[config.mk]
export PLATFORM = ihp-sg13g2
export DESIGN_NAME = stopwatch_key_ctrl_flat
export DESIGN_NICKNAME = d
export VERILOG_FILES = /design/src/rtl/stopwatch_pkg.sv /design/src/rtl/stopwatch_key_ctrl_if.sv /design/src/rtl/key_event_det.sv /design/src/rtl/stopwatch_key_ctrl.sv /design/src/flat_wrapper.sv
export SDC_FILE = /design/constraint.sdc
export NUM_CORES = 1
export LEC_CHECK = 0
export BUFFER_PORTS_ARGS = -buffer_cell sg13g2_buf_4
export CELL_PAD_IN_SITES_DETAIL_PLACEMENT = 1
export CELL_PAD_IN_SITES_GLOBAL_PLACEMENT = 1
export CORE_MARGIN = 17
export CORE_UTILIZATION = 44
export CTS_BUF_LIST = sg13g2_buf_16
export DETAILED_ROUTE_END_ITERATION = 10
export GPL_TIMING_DRIVEN = 0
export PLACE_DENSITY = 0.73
export SLEW_MARGIN = 5
export SYNTH_ARGS = -nofsm -noshare
export SYNTH_HDL_FRONTEND = slang
export SYNTH_HIERARCHICAL = 1
export SYNTH_SLANG_ARGS = --single-unit
[constraint.sdc]
create_clock -name clk -period 1.2 [get_ports clk]
set_input_delay 0.24 -clock clk [delete_from_list [all_inputs] [get_ports clk]]
set_output_delay 0.24 -clock clk [all_outputs]
set_load 0.02 [all_outputs]
[src/rtl/stopwatch_pkg.sv]
// Shared stopwatch definitions: one-hot mode encoding and mode width.
package stopwatch_pkg;

    localparam int unsigned MODE_W = 4;

    // One-hot mode states, also decoded by the display and LED blocks
    localparam logic [MODE_W-1:0] IDLE  = 4'b0001;
    localparam logic [MODE_W-1:0] RUN   = 4'b0010;
    localparam logic [MODE_W-1:0] LAP   = 4'b0100;
    localparam logic [MODE_W-1:0] PAUSE = 4'b1000;

endpackage

[src/rtl/stopwatch_key_ctrl_if.sv]
// Key-in / control-out bundle between the key filters, the mode controller and the counter.
interface stopwatch_key_ctrl_if;
    import stopwatch_pkg::*;

    logic              key_ss;
    logic              key_lap;
    logic              run;
    logic              lap_hold;
    logic              cmd_lap;
    logic              cmd_clear;
    logic [MODE_W-1:0] mode;

    // Master drives the debounced keys and observes the controls
    modport master (
        output key_ss, key_lap,
        input  run, lap_hold, cmd_lap, cmd_clear, mode
    );

    // Slave is the mode controller
    modport slave (
        input  key_ss, key_lap,
        output run, lap_hold, cmd_lap, cmd_clear, mode
    );

endinterface

[src/rtl/key_event_det.sv]
// Per-key press-edge detector with an optional long-press detector.
module key_event_det #(
    parameter int unsigned LONG_EN  = 0,
    parameter int unsigned LONG_CNT = 5
) (
    input  logic clk,
    input  logic rst_n,
    input  logic key,
    output logic press,
    output logic long_press
);

    localparam int unsigned CNT_W = $clog2(LONG_CNT + 1);

    logic prev_q;

    // Previous sample resets to 1 so a key held through reset gives no press
    always_ff @(posedge clk or negedge rst_n) begin
        if (!rst_n) begin
            prev_q <= 1'b1;
        end else begin
            prev_q <= key;
        end
    end

    assign press = key & ~prev_q;

    if (LONG_EN != 0) begin : gen_long
        logic [CNT_W-1:0] lcnt_q;
        logic [CNT_W-1:0] lcnt_d;

        // Count sampled-high cycles, clear on release, saturate at the threshold
        always_comb begin
            lcnt_d = lcnt_q;
            if (!key) begin
                lcnt_d = '0;
            end else if (lcnt_q < CNT_W'(LONG_CNT)) begin
                lcnt_d = lcnt_q + 1'b1;
            end
        end

        // Long-press counter register
        always_ff @(posedge clk or negedge rst_n) begin
            if (!rst_n) begin
                lcnt_q <= '0;
            end else begin
                lcnt_q <= lcnt_d;
            end
        end

        // Fires only on the LONG_CNT-1 -> LONG_CNT step, once per hold
        assign long_press = key & (lcnt_q == CNT_W'(LONG_CNT - 1));
    end else begin : gen_no_long
        // Keeps the width parameter referenced; no logic remains
        logic [CNT_W-1:0] unused_cnt;
        assign unused_cnt = '0;
        assign long_press = 1'b0;
    end

endmodule

[src/rtl/stopwatch_key_ctrl.sv]
// Stopwatch mode controller: press/long-press events drive a one-hot four-state machine.
module stopwatch_key_ctrl
    import stopwatch_pkg::*;
#(
    parameter int unsigned CLK_FREQ = 50000000,
    parameter int unsigned LONG_MS  = 1000
) (
    input  logic                 clk,
    input  logic                 rst_n,
    stopwatch_key_ctrl_if.slave  bus
);

    localparam int unsigned LONG_CNT = CLK_FREQ / 1000 * LONG_MS;

    logic              ss_press;
    logic              ss_long_unused;
    logic              lap_press;
    logic              lap_long;

    logic [MODE_W-1:0] state_q;
    logic [MODE_W-1:0] state_d;
    logic              cmd_lap_d;
    logic              cmd_clear_d;
    logic              run_q;
    logic              lap_hold_q;
    logic              cmd_lap_q;
    logic              cmd_clear_q;

    key_event_det #(
        .LONG_EN  (0),
        .LONG_CNT (LONG_CNT)
    ) u_ss_det (
        .clk        (clk),
        .rst_n      (rst_n),
        .key        (bus.key_ss),
        .press      (ss_press),
        .long_press (ss_long_unused)
    );

    key_event_det #(
        .LONG_EN  (1),
        .LONG_CNT (LONG_CNT)
    ) u_lap_det (
        .clk        (clk),
        .rst_n      (rst_n),
        .key        (bus.key_lap),
        .press      (lap_press),
        .long_press (lap_long)
    );

    // Next state and command pulses; ss_press wins and drops any lap event
    always_comb begin
        state_d     = state_q;
        cmd_lap_d   = 1'b0;
        cmd_clear_d = 1'b0;
        unique case (state_q)
            IDLE: begin
                if (ss_press) state_d = RUN;
            end
            RUN: begin
                if (ss_press) begin
                    state_d = PAUSE;
                end else if (lap_press) begin
                    state_d   = LAP;
                    cmd_lap_d = 1'b1;
                end
            end
            LAP: begin
                if (ss_press) begin
                    state_d = PAUSE;
                end else if (lap_press) begin
                    state_d = RUN;
                end
            end
            PAUSE: begin
                if (ss_press) begin
                    state_d = RUN;
                end else if (lap_long) begin
                    state_d     = IDLE;
                    cmd_clear_d = 1'b1;
                end
            end
            default: begin
                state_d = IDLE;
            end
        endcase
    end

    // State and output registers, outputs decoded from the next state
    always_ff @(posedge clk or negedge rst_n) begin
        if (!rst_n) begin
            state_q     <= IDLE;
            run_q       <= 1'b0;
            lap_hold_q  <= 1'b0;
            cmd_lap_q   <= 1'b0;
            cmd_clear_q <= 1'b0;
        end else begin
            state_q     <= state_d;
            run_q       <= (state_d == RUN) || (state_d == LAP);
            lap_hold_q  <= (state_d == LAP);
            cmd_lap_q   <= cmd_lap_d;
            cmd_clear_q <= cmd_clear_d;
        end
    end

    assign bus.run       = run_q;
    assign bus.lap_hold  = lap_hold_q;
    assign bus.cmd_lap   = cmd_lap_q;
    assign bus.cmd_clear = cmd_clear_q;
    assign bus.mode      = state_q;

endmodule

[src/flat_wrapper.sv]
// flat-port wrapper written by rule: the top's interface ports become plain ports
module stopwatch_key_ctrl_flat import stopwatch_pkg::*;
#(
    parameter int unsigned CLK_FREQ = 50000000,
    parameter int unsigned LONG_MS  = 1000
)
  (clk, rst_n, bus_key_ss, bus_key_lap, bus_run, bus_lap_hold, bus_cmd_lap, bus_cmd_clear, bus_mode);
  stopwatch_key_ctrl_if bus_i ();
  input  logic clk;
  input  logic rst_n;
  input wire logic [$bits(bus_i.key_ss)-1:0] bus_key_ss;
  input wire logic [$bits(bus_i.key_lap)-1:0] bus_key_lap;
  output wire logic [$bits(bus_i.run)-1:0] bus_run;
  output wire logic [$bits(bus_i.lap_hold)-1:0] bus_lap_hold;
  output wire logic [$bits(bus_i.cmd_lap)-1:0] bus_cmd_lap;
  output wire logic [$bits(bus_i.cmd_clear)-1:0] bus_cmd_clear;
  output wire logic [$bits(bus_i.mode)-1:0] bus_mode;
  assign bus_i.key_ss = bus_key_ss;
  assign bus_i.key_lap = bus_key_lap;
  assign bus_run = bus_i.run;
  assign bus_lap_hold = bus_i.lap_hold;
  assign bus_cmd_lap = bus_i.cmd_lap;
  assign bus_cmd_clear = bus_i.cmd_clear;
  assign bus_mode = bus_i.mode;
  stopwatch_key_ctrl #(.CLK_FREQ(CLK_FREQ), .LONG_MS(LONG_MS)) u_core (.clk(clk), .rst_n(rst_n), .bus(bus_i));
endmodule
==> key figures, run 1 <==
Run status
  – Status: finished, violations left
  – Failing checks: setup timing

Worst hold path
  – Beginning of the worst hold path: bus_key_ss
  – Hold Path End: u_core/u_ss_det/prev_q$_DFF_PN1_
  – Hold depth: 2
  – Worst Hold Class: primary input to flip-flop

Pwr
  – Tot Pwr: 3300 uW
  – Int Power: 2780 uW
  – Net Sw Power: 518 uW
  – Clock power share: 0.465
  – PwrDens: 679 mW/mm^2
  – Switching portion of total power: 0.157
  – Comb pwr share: 0.044
  – Lkg Pwr: 0.185 uW
  – Sequential share of power: 0.492
  – VDD IR-drop max: 5380 uV

Logic synthesis
  – Post-Syn Nets: 220
  – Synthesized area: 0.00355 sq mm
  – Synth warn: 6
  – Post-Synthesis Cells: 216
  – Avg Inst Size Synth: 16.4 sq um

Place
  – Setup WS pre-CTS: -0.355 ns
  – IO buf count: 11
  – Dpl hpwl: 5.04 mm
  – Area post-placement: 0.00382 sq mm
  – RePlAce Congestion: 0.448

Critical path
  – WP data required: 1.23 ns
  – Setup Crit Path Kind: flip-flop to flip-flop
  – Reg-to-reg slack, setup: -0.14 ns
  – Worst r2r path cells: 10
  – Worst EP arrival: 1.37 ns
  – Startpoint types: flip-flop
  – Critical path fanouts, max: 4
  – R2r startpoint: u_core/u_lap_det/gen_long.lcnt_q[0]$_DFFE_PN0P_
  – RR Endpoint: u_core/u_lap_det/gen_long.lcnt_q[19]$_DFFE_PN0P_
  – Critical Path Sink Type: flip-flop

Global routing
  – Vias in the first global route: 1842
  – First-pass GRT wire length: 12.4 mm
  – Initial antenna violation count: 0
  – Remaining global-route overflow: 0
  – Largest net degree at the start of global routing: 9
  – Gr usage total: 0.0722

Clock tree
  – H-Tree Depth: 3
  – Max clock buf depth: 2
  – Clock net sink count: 35
  – Clk pin slew, worst setup/hold paths: 0.02 ns
  – Worst-Skew Late Latency: 0.16 ns
  – CTS buffer count: 9
  – Hold-fix buffers, CTS: 0
  – CTS tree: built
  – Clk root buf: buf_16

Die
  – Starting Density: 0.457
  – Core area: 0.00776 sq mm
  – Die H: 124 um
  – Io pins: 12
  – Num rows: 23
  – Die width: 124 um
  – Count of inserted tapcells: 0
  – Die area: 0.0153 sq mm

Timing
  – Clock Skew: 0.00125 ns
  – Slew @ Worst Pin: 0.234 ns
  – Max Slew Vio Count: 0
  – Final worst-path setup slack: -0.139 ns
  – Final worst-path cycle share: 1.12
  – Fmax: 0.747 GHz
  – Final worst path period need: 1.34 ns
  – RSZ-0062 raised after global routing: true
  – Setup violations, final: 24
  – Final Hold Vio Count: 0
  – Max-fanout violation count: 0
  – Slew Limit Headroom: 0.907

Routing
  – Vias/cell: 6.33
  – DRT antenna net count: 0
  – Initial drt markers: 112
  – Detail Route Metal3 WL: 2.89 mm
  – Via count: 1893
  – Drt first pass iters: 4
  – Top Layer Used: Metal5
  – WL final: 8.32 mm
  – WL Metal2: 4.89 mm
  – DRC errors left: 0
  – Avg WL per Cell: 27.8 um
  – Metal4 wire length: 536 um

Final layout
  – Filler cell count: 500
  – Footprint of the multi-input gates: 0.00173 sq mm
  – Share of cells above drive strength 1: 0.278
  – Sequential cell area: 0.00174 sq mm
  – # nets final: 298
  – Post-layout util: 0.626
  – N_diodes: 0
  – Final Cell Area: 0.00486 sq mm
  – Syn-to-layout area delta: 36.9%

Flow run
  – Max-cap viol count: 0
## per-stage QoR
step / hold WS [ns] / std cells / setup TNS [ns]
global route: 0.192 / 299 / -4.35
CTS: 0.195 / 283 / -1.68
finish: 0.205 / 299 / -1.62
global placement: 0.306 / 227 / -3.61
detailed placement: 0.304 / 239 / -5.38
floorplan: 0.291 / 216 / -0.0250
## sequential cells by signal (all words and copies together), names as in the netlist
register and flops:
u_core/bus.run 1, u_core/bus.cmd_clear 1, u_core/bus.lap_hold 1, u_core/u_ss_det/prev_q 1, u_core/bus.mode 3, u_core/u_lap_det/gen_long.lcnt_q 26
u_core/u_lap_det/prev_q 1, u_core/bus.cmd_lap 1
## power by group through the flow
stage / clock (uW) / sequential [uW] / combinational, uW
2_1_floorplan: 0 / 1640 / 71.8
3_3_place_gp: 0 / 1630 / 122
3_5_place_dp: 0 / 1630 / 135
4_1_cts: 1550 / 1620 / 141
5_1_grt: 1600 / 1620 / 159
6_report: 1530 / 1620 / 145
## metal layers
metal,up-vias,GRT usage
Metal1,935,-
Metal2,886,0.214
Metal3,70,0.0894
Metal4,2,0.00342
Metal5,-,0
## critical path: stages, from the launching register on
cell and delay, ns:
dfrbpq_2 0.19, nand4_1 0.15, buf_2 0.12, nor3_2 0.10, nand4_1 0.11, buf_2 0.11, buf_2 0.08, a21oi_2 0.11
buf_1 0.11, xnor2_1 0.09, nor2_1 0.05
## cell type report
class / count / share of cell area
inverters: 11 / 0.0123
flip-flops and latches: 35 / 0.358
multi-input cells: 161 / 0.356
clock inverters: 7 / 0.00784
clock buffers: 9 / 0.0840
repair buffers: 67 / 0.147
plain buffers: 9 / 0.0347
## how the worst max path moves through the flow
stage                                                           startpoint                                               end  slack (ns)  cells after the start
after floorplan            u_core/u_lap_det/gen_long.lcnt_q[1]$_DFFE_PN0P_  u_core/u_lap_det/gen_long.lcnt_q[21]$_DFFE_PN0P_       -0.01                      7
after global placement    u_core/u_lap_det/gen_long.lcnt_q[14]$_DFFE_PN0P_  u_core/u_lap_det/gen_long.lcnt_q[17]$_DFFE_PN0P_       -0.21                      8
after detailed placement  u_core/u_lap_det/gen_long.lcnt_q[19]$_DFFE_PN0P_   u_core/u_lap_det/gen_long.lcnt_q[9]$_DFFE_PN0P_       -0.35                      8
after CTS                 u_core/u_lap_det/gen_long.lcnt_q[15]$_DFFE_PN0P_  u_core/u_lap_det/gen_long.lcnt_q[20]$_DFFE_PN0P_       -0.12                      9
after global routing       u_core/u_lap_det/gen_long.lcnt_q[0]$_DFFE_PN0P_  u_core/u_lap_det/gen_long.lcnt_q[16]$_DFFE_PN0P_       -0.26                      8
final                      u_core/u_lap_det/gen_long.lcnt_q[0]$_DFFE_PN0P_  u_core/u_lap_det/gen_long.lcnt_q[19]$_DFFE_PN0P_       -0.14                     10
## what timing repair did
action | 4_1_cts | 5_1_grt
resized for setup | 23 | 28
endpoints found under the setup margin | 28 | 29
endpoints found under the hold margin | 0 | 0
setup buffers | 28 | 16
pin swaps | 18 | 21
## layout by cell type, fill, tap and decap left out, types with 10 or more instances in the layout
cell type	n
dfrbpq_2	13
a21oi_2	14
buf_1	44
dfrbpq_1	22
a21oi_1	12
buf_4	13
nor2_1	26
nand3_1	13
o21ai_1	11
inv_1	18
nand2_1	10
xnor2_1	15
buf_16	12
No activity file was read; power rests on OpenSTA's default activity.
==> inputs of run 2 (changes only) <==
--- a/config.mk
+++ b/config.mk
@@ -8,12 +8,12 @@
 export BUFFER_PORTS_ARGS = -buffer_cell sg13g2_buf_4
 export CELL_PAD_IN_SITES_DETAIL_PLACEMENT = 1
 export CELL_PAD_IN_SITES_GLOBAL_PLACEMENT = 1
-export CORE_MARGIN = 17
+export CORE_MARGIN = 24
 export CORE_UTILIZATION = 44
 export CTS_BUF_LIST = sg13g2_buf_16
 export DETAILED_ROUTE_END_ITERATION = 10
 export GPL_TIMING_DRIVEN = 0
-export PLACE_DENSITY = 0.73
+export PLACE_DENSITY = 0.84
 export SLEW_MARGIN = 5
 export SYNTH_ARGS = -nofsm -noshare
 export SYNTH_HDL_FRONTEND = slang
==> run 2 against run 1 <==
Critical path type unchanged. Clock skew up 0.0022 ns. Global-route usage down 1.3 points. Critical endpoint is now u_core/u_lap_det/gen_long.lcnt_q[23]$_DFFE_PN0P_. The flow still finishes with violations (setup timing). Sequential cell count unchanged. Largest cell class unchanged. Maximum frequency down 6.5%.
==> key figures, run 2 (synthesized netlist as in run 1, its figures left out) <==
Global routing
  – First-pass GRT wire length: 12.6 mm (was 12.4 mm)
  – Remaining global-route overflow: 0 (unchanged)
  – Gr usage total: 0.0588 (was 0.0722)
  – Initial antenna violation count: 0 (unchanged)
  – Vias in the first global route: 1836 (was 1842)
  – Largest net degree at the start of global routing: 9 (unchanged)

Timing
  – Setup violations, final: 27 (was 24)
  – Final Hold Vio Count: 0 (unchanged)
  – Slew @ Worst Pin: 0.247 ns (was 0.234 ns)
  – Fin Setup TNS: -4.14 ns (was -1.62 ns)
  – Final worst-path cycle share: 1.19 (was 1.12)
  – RSZ-0062 raised after global routing: true (unchanged)
  – Clock Skew: 0.00349 ns (was 0.00125 ns)
  – Fmax: 0.698 GHz (was 0.747 GHz)
  – Final worst-path setup slack: -0.232 ns (was -0.139 ns)
  – Max Slew Vio Count: 0 (unchanged)
  – Max-fanout violation count: 0 (unchanged)
  – Final worst path period need: 1.43 ns (was 1.34 ns)
  – Slew Limit Headroom: 0.901 (was 0.907)

Place
  – Dpl hpwl: 4.73 mm (was 5.04 mm)
  – Setup WS pre-CTS: -0.352 ns (was -0.355 ns)
  – RePlAce Congestion: 0.482 (was 0.448)
  – IO buf count: 11 (unchanged)

Critical path
  – Critical Path Sink Type: flip-flop (unchanged)
  – RR Endpoint: u_core/u_lap_det/gen_long.lcnt_q[23]$_DFFE_PN0P_ (was u_core/u_lap_det/gen_long.lcnt_q[19]$_DFFE_PN0P_)
  – Stages on the worst setup path: 9 (was 10)
  – R2r startpoint: u_core/u_lap_det/gen_long.lcnt_q[8]$_DFFE_PN0P_ (was u_core/u_lap_det/gen_long.lcnt_q[0]$_DFFE_PN0P_)
  – Worst EP arrival: 1.46 ns (was 1.37 ns)
  – CP endpoint: u_core/u_lap_det/gen_long.lcnt_q[23]$_DFFE_PN0P_ (was u_core/u_lap_det/gen_long.lcnt_q[19]$_DFFE_PN0P_)
  – Critical path fanouts, max: 7 (was 4)
  – Startpoint types: flip-flop (unchanged)
  – WP buf/inv: 3 (was 4)
  – Worst r2r path cells: 9 (was 10)
  – CP max-delay cell: dfrbpq_2 (unchanged)
  – WP data required: 1.23 ns (about the same)
  – CP delay by family, top: simple AND/OR/NAND/NOR gates (was buffers and inverters)
  – Setup Crit Path Kind: flip-flop to flip-flop (unchanged)
  – Critical path launch point: u_core/u_lap_det/gen_long.lcnt_q[8]$_DFFE_PN0P_ (was u_core/u_lap_det/gen_long.lcnt_q[0]$_DFFE_PN0P_)
  – CP max stage delay: 0.21 ns (was 0.19 ns)
  – Reg-to-reg slack, setup: -0.23 ns (was -0.14 ns)
  – Ordered list of cells on the worst path: nand4_1 -> buf_2 -> nor3_2 -> nand4_1 -> buf_2 -> a21o_1 -> buf_8 -> or3_1 -> a21oi_1 (was nand4_1 -> buf_2 -> nor3_2 -> nand4_1 -> buf_2 -> buf_2 -> a21oi_2 -> buf_1 -> xnor2_1 -> nor2_1)

Clock tree
  – Hold-fix buffers, CTS: 0 (unchanged)
  – Max clock buf depth: 2 (unchanged)
  – Clk root buf: buf_16 (unchanged)
  – Worst-Skew Late Latency: 0.16 ns (about the same)
  – H-Tree Depth: 3 (unchanged)
  – Clk pin slew, worst setup/hold paths: 0.02 ns (about the same)
  – CTS tree: built (unchanged)
  – Clock net sink count: 35 (unchanged)
  – CTS buffer count: 9 (unchanged)

Final layout
  – Register name with the most flops: u_core/u_lap_det/gen_long.lcnt_q (unchanged)
  – Sequential cell area: 0.00174 sq mm (about the same)
  – Footprint of the multi-input gates: 0.00169 sq mm (was 0.00173 sq mm)
  – Syn-to-layout area delta: 35.9% (was 36.9%)
  – N_diodes: 0 (unchanged)
  – Filler cell count: 510 (was 500)
  – Most frequent cells in the layout: buf_1, nor2_1, dfrbpq_1, inv_1 (was buf_1, nor2_1, dfrbpq_1, inv_1, xnor2_1)
  – Largest register FFs: 26 (unchanged)
  – Commonest non-fill, non-tap cell in the layout: buf_1 (unchanged)
  – Share of cells above drive strength 1: 0.271 (was 0.278)
  – # nets final: 298 (unchanged)

Pwr
  – PwrDens: 689 mW/mm^2 (was 679 mW/mm^2)
  – VDD IR-drop max: 7780 uV (was 5380 uV)
  – Lkg Pwr: 0.190 uW (was 0.185 uW)

Die
  – Count of inserted tapcells: 0 (unchanged)
  – Starting Density: 0.455 (was 0.457)
  – Die H: 138 um (was 124 um)
  – Die area: 0.0190 sq mm (was 0.0153 sq mm)
  – Io pins: 12 (unchanged)
  – Die width: 138 um (was 124 um)
  – Num rows: 23 (unchanged)
  – Core area: 0.00780 sq mm (was 0.00776 sq mm)

Routing
  – DRT antenna net count: 0 (unchanged)
  – WL final: 9.31 mm (was 8.32 mm)
  – Vias/cell: 6.71 (was 6.33)
  – Avg WL per Cell: 31.1 um (was 27.8 um)
  – DRC errors left: 0 (unchanged)
  – Drt first pass iters: 4 (unchanged)
  – Metal4 wire length: 653 um (was 536 um)
  – Initial drt markers: 179 (was 112)
  – Via count: 2005 (was 1893)
  – WL Metal2: 5.39 mm (was 4.89 mm)
  – Detail Route Metal3 WL: 3.26 mm (was 2.89 mm)

Run status
  – Failing checks: setup timing (unchanged)
  – Status: finished, violations left (unchanged)

Flow run
  – Max-cap viol count: 0 (unchanged)

Worst hold path
  – Worst Hold Class: primary input to flip-flop (unchanged)
-- run 2: final cells by class --
cell class / instances / area share
clock inverter: 7 / 0.00791
timing repair buffer: 67 / 0.146
inverter: 11 / 0.0124
clock buffer: 9 / 0.0847
buffer: 9 / 0.0350
sequential: 35 / 0.362
multi-input combinational: 161 / 0.352
-- run 2: metrics by stage --
stage | hold slack (ns) | cells | total power [uW] | util | area, sq um
after global placement | 0.306 | 227 | 1760 | 0.478 | 3730
after global routing | 0.220 | 299 | 3400 | 0.618 | 4820
final | 0.227 | 299 | 3320 | 0.618 | 4820
after detailed placement | 0.272 | 239 | 1770 | 0.489 | 3820
after floorplan | 0.291 | 216 | 1710 | - | 3570
after CTS | 0.213 | 283 | 3310 | 0.584 | 4550
-- run 2: what timing repair did --
item | CTS | global route
pin swaps | 21 | 21
gates resized for setup | 24 | 24
endpoints found under the hold margin | 0 | 0
gates cloned | 0 | 0
setup buffers | 28 | 19
setup endpoints to repair | 29 | 29
-- run 2: worst min path at each step --
| stage | end | slack [ns] | startpoint | cells past startpoint |
|---|---|---|---|---|
| finish | u_core/u_ss_det/prev_q$_DFF_PN1_ | 0.23 | bus_key_ss | 2 |
| global route | u_core/u_ss_det/prev_q$_DFF_PN1_ | 0.22 | bus_key_ss | 2 |
| CTS | u_core/u_ss_det/prev_q$_DFF_PN1_ | 0.21 | bus_key_ss | 2 |
| detailed placement | u_core/bus.cmd_lap$_DFF_PN0_ | 0.27 | u_core/bus.mode[3]$_DFF_PN0_ | 1 |
| global placement | u_core/u_lap_det/gen_long.lcnt_q[21]$_DFFE_PN0P_ | 0.31 | u_core/u_lap_det/gen_long.lcnt_q[21]$_DFFE_PN0P_ | 2 |
| floorplan | u_core/u_ss_det/prev_q$_DFF_PN1_ | 0.29 | bus_key_ss | 1 |
-- run 2: power by group --
| part | switching, uW | internal (uW) | total (uW) |
|---|---|---|---|
| clock | 445 | 1110 | 1550 |
| combinational | 81.4 | 63.3 | 145 |
| sequential | 12.3 | 1610 | 1620 |
-- run 2: layer usage --
| metal | part of all wire | track usage | up-vias |
|---|---|---|---|
| Metal1 | - | - | 938 |
| Metal2 | 0.58 | 0.175 | 959 |
| Metal3 | 0.35 | 0.0722 | 108 |
| Metal4 | 0.070 | 0.00144 | 0 |
| Metal5 | 0 | 0 | - |
==> inputs of run 3 (changes only) <==
--- a/config.mk
+++ b/config.mk
@@ -13,7 +13,8 @@
 export CTS_BUF_LIST = sg13g2_buf_16
 export DETAILED_ROUTE_END_ITERATION = 10
 export GPL_TIMING_DRIVEN = 0
-export PLACE_DENSITY = 0.84
+export PLACE_DENSITY_LB_ADDON = 0.1
+export SKIP_CTS_REPAIR_TIMING = 1
 export SLEW_MARGIN = 5
 export SYNTH_ARGS = -nofsm -noshare
 export SYNTH_HDL_FRONTEND = slang
==> run 3 against run 2 <==
The flow still finishes with violations (setup timing). Combinational power hardly changed. Register-to-register slack barely moved. Final area up 0.38%. Setup slack improved by 0.013 ns. Largest power group unchanged.
==> key figures, run 3 (synthesized netlist as in run 1, its figures left out) <==
Routing
  – DRC errors left: 0 (unchanged)
  – WL final: 8.59 mm (was 9.31 mm)
  – Avg WL per Cell: 28.3 um (was 31.1 um)
  – Via count: 1910 (was 2005)
  – Drt first pass iters: 4 (unchanged)
  – Initial drt markers: 130 (was 179)
  – Vias/cell: 6.28 (was 6.71)
  – DRT antenna net count: 0 (unchanged)

Timing
  – Final worst-path setup slack: -0.219 ns (was -0.232 ns)
  – Final worst path period need: 1.42 ns (was 1.43 ns)
  – RSZ-0062 raised after global routing: true (unchanged)
  – Slew @ Worst Pin: 0.255 ns (was 0.247 ns)
  – Final worst-path cycle share: 1.18 (was 1.19)
  – Max Slew Vio Count: 0 (unchanged)
  – Clock Skew: 0.00332 ns (was 0.00349 ns)
  – Fmax: 0.705 GHz (was 0.698 GHz)
  – Setup violations, final: 29 (was 27)
  – Final Hold Vio Count: 0 (unchanged)
  – Slew Limit Headroom: 0.898 (was 0.901)
  – Max-fanout violation count: 0 (unchanged)
  – Fin Setup TNS: -2.98 ns (was -4.14 ns)
  – Hold WS: 0.212 ns (was 0.227 ns)

Final layout
  – Filler cell count: 506 (was 510)
  – Syn-to-layout area delta: 36.4% (was 35.9%)
  – N_diodes: 0 (unchanged)
  – Largest register FFs: 26 (unchanged)
  – Register name with the most flops: u_core/u_lap_det/gen_long.lcnt_q (unchanged)
  – Most frequent cells in the layout: buf_1, nor2_1, dfrbpq_1, inv_1, a21oi_2 (was buf_1, nor2_1, dfrbpq_1, inv_1)
  – Commonest non-fill, non-tap cell in the layout: buf_1 (unchanged)
  – Final Non-Filler Cells: 304 (was 299)
  – Share of cells above drive strength 1: 0.273 (was 0.271)
  – Final Cell Area: 0.00484 sq mm (was 0.00482 sq mm)
  – # nets final: 303 (was 298)

Pwr
  – Switching portion of total power: 0.159 (was 0.162)
  – Lkg Pwr: 0.190 uW (about the same)
  – Clock power share: 0.465 (was 0.467)
  – Int Power: 2780 uW (about the same)
  – Comb pwr share: 0.045 (was 0.044)
  – VDD IR-drop max: 6570 uV (was 7780 uV)
  – Sequential share of power: 0.491 (was 0.489)
  – Tot Pwr: 3310 uW (was 3320 uW)
  – PwrDens: 684 mW/mm^2 (was 689 mW/mm^2)
  – Net Sw Power: 527 uW (was 539 uW)

Global routing
  – Vias in the first global route: 1793 (was 1836)
  – Gr usage total: 0.0518 (was 0.0588)
  – First-pass GRT wire length: 11.3 mm (was 12.6 mm)
  – Remaining global-route overflow: 0 (unchanged)
  – Largest net degree at the start of global routing: 9 (unchanged)
  – Initial antenna violation count: 0 (unchanged)

Place
  – Dpl hpwl: 5.09 mm (was 4.73 mm)
  – Area post-placement: 0.00382 sq mm (about the same)
  – Number of instances in the placed design: 240 (was 239)
  – IO buf count: 11 (unchanged)
  – RePlAce Congestion: 0.475 (was 0.482)

Critical path
  – RR Endpoint: u_core/u_lap_det/gen_long.lcnt_q[23]$_DFFE_PN0P_ (unchanged)
  – CP delay by family, top: simple AND/OR/NAND/NOR gates (unchanged)
  – Reg-to-reg slack, setup: -0.22 ns (was -0.23 ns)
  – Critical Path Sink Type: flip-flop (unchanged)
  – WP data required: 1.23 ns (about the same)
  – Worst r2r path cells: 7 (was 9)
  – Stages on the worst setup path: 7 (was 9)
  – Critical path launch point: u_core/u_lap_det/gen_long.lcnt_q[7]$_DFFE_PN0P_ (was u_core/u_lap_det/gen_long.lcnt_q[8]$_DFFE_PN0P_)
  – CP endpoint: u_core/u_lap_det/gen_long.lcnt_q[23]$_DFFE_PN0P_ (unchanged)
  – R2r startpoint: u_core/u_lap_det/gen_long.lcnt_q[7]$_DFFE_PN0P_ (was u_core/u_lap_det/gen_long.lcnt_q[8]$_DFFE_PN0P_)
  – CP max stage delay: 0.25 ns (was 0.21 ns)
  – CP max-delay cell: nand4_1 (was dfrbpq_2)
  – Ordered list of cells on the worst path: nand4_1 -> nor3_2 -> nand4_1 -> a21o_1 -> buf_8 -> or3_1 -> a21oi_2 (was nand4_1 -> buf_2 -> nor3_2 -> nand4_1 -> buf_2 -> a21o_1 -> buf_8 -> or3_1 -> a21oi_1)
  – Critical path fanouts, max: 7 (unchanged)
  – Setup Crit Path Kind: flip-flop to flip-flop (unchanged)
  – Startpoint types: flip-flop (unchanged)
  – Most numerous cell on the critical path: nand4_1
  – WP buf/inv: 1 (was 3)
  – Worst EP arrival: 1.45 ns (was 1.46 ns)

Clock tree
  – Clock net sink count: 35 (unchanged)
  – Clk root buf: buf_16 (unchanged)
  – Max clock buf depth: 2 (unchanged)
  – CTS buffer count: 9 (unchanged)
  – H-Tree Depth: 3 (unchanged)
  – CTS tree: built (unchanged)
  – Clk pin slew, worst setup/hold paths: 0.02 ns (about the same)
  – Worst-Skew Late Latency: 0.16 ns (about the same)

Worst hold path
  – Worst Hold Class: primary input to flip-flop (unchanged)
  – Hold depth: 2 (unchanged)

Die
  – Num rows: 23 (unchanged)
  – Starting Density: 0.455 (unchanged)
  – Core area: 0.00780 sq mm (unchanged)
  – Die width: 138 um (unchanged)
  – Io pins: 12 (unchanged)
  – Die area: 0.0190 sq mm (unchanged)
  – Die H: 138 um (unchanged)
  – Count of inserted tapcells: 0 (unchanged)

Flow run
  – Max-cap viol count: 0 (unchanged)

Run status
  – Status: finished, violations left (unchanged)
  – Failing checks: setup timing (unchanged)
-- run 3: cell types whose count changed in the layout (fill, tap and decap cells not counted), moves of 2 or more --
cell     change
buf_1       +10
a21oi_1      -7
a21oi_2      +7
buf_2        -2
-- run 3: area by class of cell --
| type | count | area (sq um) | share of cell area |
|---|---|---|---|
| sequential | 35 | 1740 | 0.360 |
| multi-input combinational | 161 | 1740 | 0.360 |
| timing repair buffer | 72 | 677 | 0.140 |
| clock buffer | 9 | 408 | 0.0844 |
| buffer | 9 | 169 | 0.0349 |
| inverter | 11 | 59.9 | 0.0124 |
| clock inverter | 7 | 38.1 | 0.00788 |
-- run 3: worst min-delay path by stage --
| stage | endpoint | slack [ns] | from |
|---|---|---|---|
| 2_1_floorplan | u_core/u_ss_det/prev_q$_DFF_PN1_ | 0.29 | bus_key_ss |
| 3_3_place_gp | u_core/u_lap_det/gen_long.lcnt_q[21]$_DFFE_PN0P_ | 0.31 | u_core/u_lap_det/gen_long.lcnt_q[21]$_DFFE_PN0P_ |
| 4_1_cts | u_core/u_ss_det/prev_q$_DFF_PN1_ | 0.20 | bus_key_ss |
| 5_1_grt | u_core/u_ss_det/prev_q$_DFF_PN1_ | 0.21 | bus_key_ss |
| 6_report | u_core/u_ss_det/prev_q$_DFF_PN1_ | 0.21 | bus_key_ss |
| 3_5_place_dp | u_core/bus.lap_hold$_DFF_PN0_ | 0.30 | u_core/bus.mode[3]$_DFF_PN0_ |
-- run 3: stage by stage --
step / worst slack (ns) / utilization
after floorplan: -0.0125 / -
after global placement: -0.239 / 0.478
after CTS: -0.383 / 0.547
after global routing: -0.334 / 0.620
after detailed placement: -0.360 / 0.490
final: -0.219 / 0.620
-- run 3: worst register-to-register path: stages, from the launching register on --
cell and delay (ns):
dfrbpq_2 0.20, nand4_1 0.22, nor3_2 0.15, nand4_1 0.25, a21o_1 0.18, buf_8 0.09, or3_1 0.14, a21oi_2 0.06
-- run 3: routing by layer --
layer   global-route usage  wire length, um  up-vias
Metal5                   0                0        -
Metal4                   0              329        0
Metal3              0.0769             3340       64
Metal2               0.137             4920      909
Metal1                   -                -      937
-- run 3: power by group through the flow --
stage | registers [uW] | logic, uW | clock network (uW)
after floorplan | 1640 | 71.8 | 0
after global placement | 1630 | 125 | 0
after detailed placement | 1630 | 138 | 0
after CTS | 1620 | 139 | 1540
after global routing | 1630 | 162 | 1600
final | 1620 | 147 | 1540
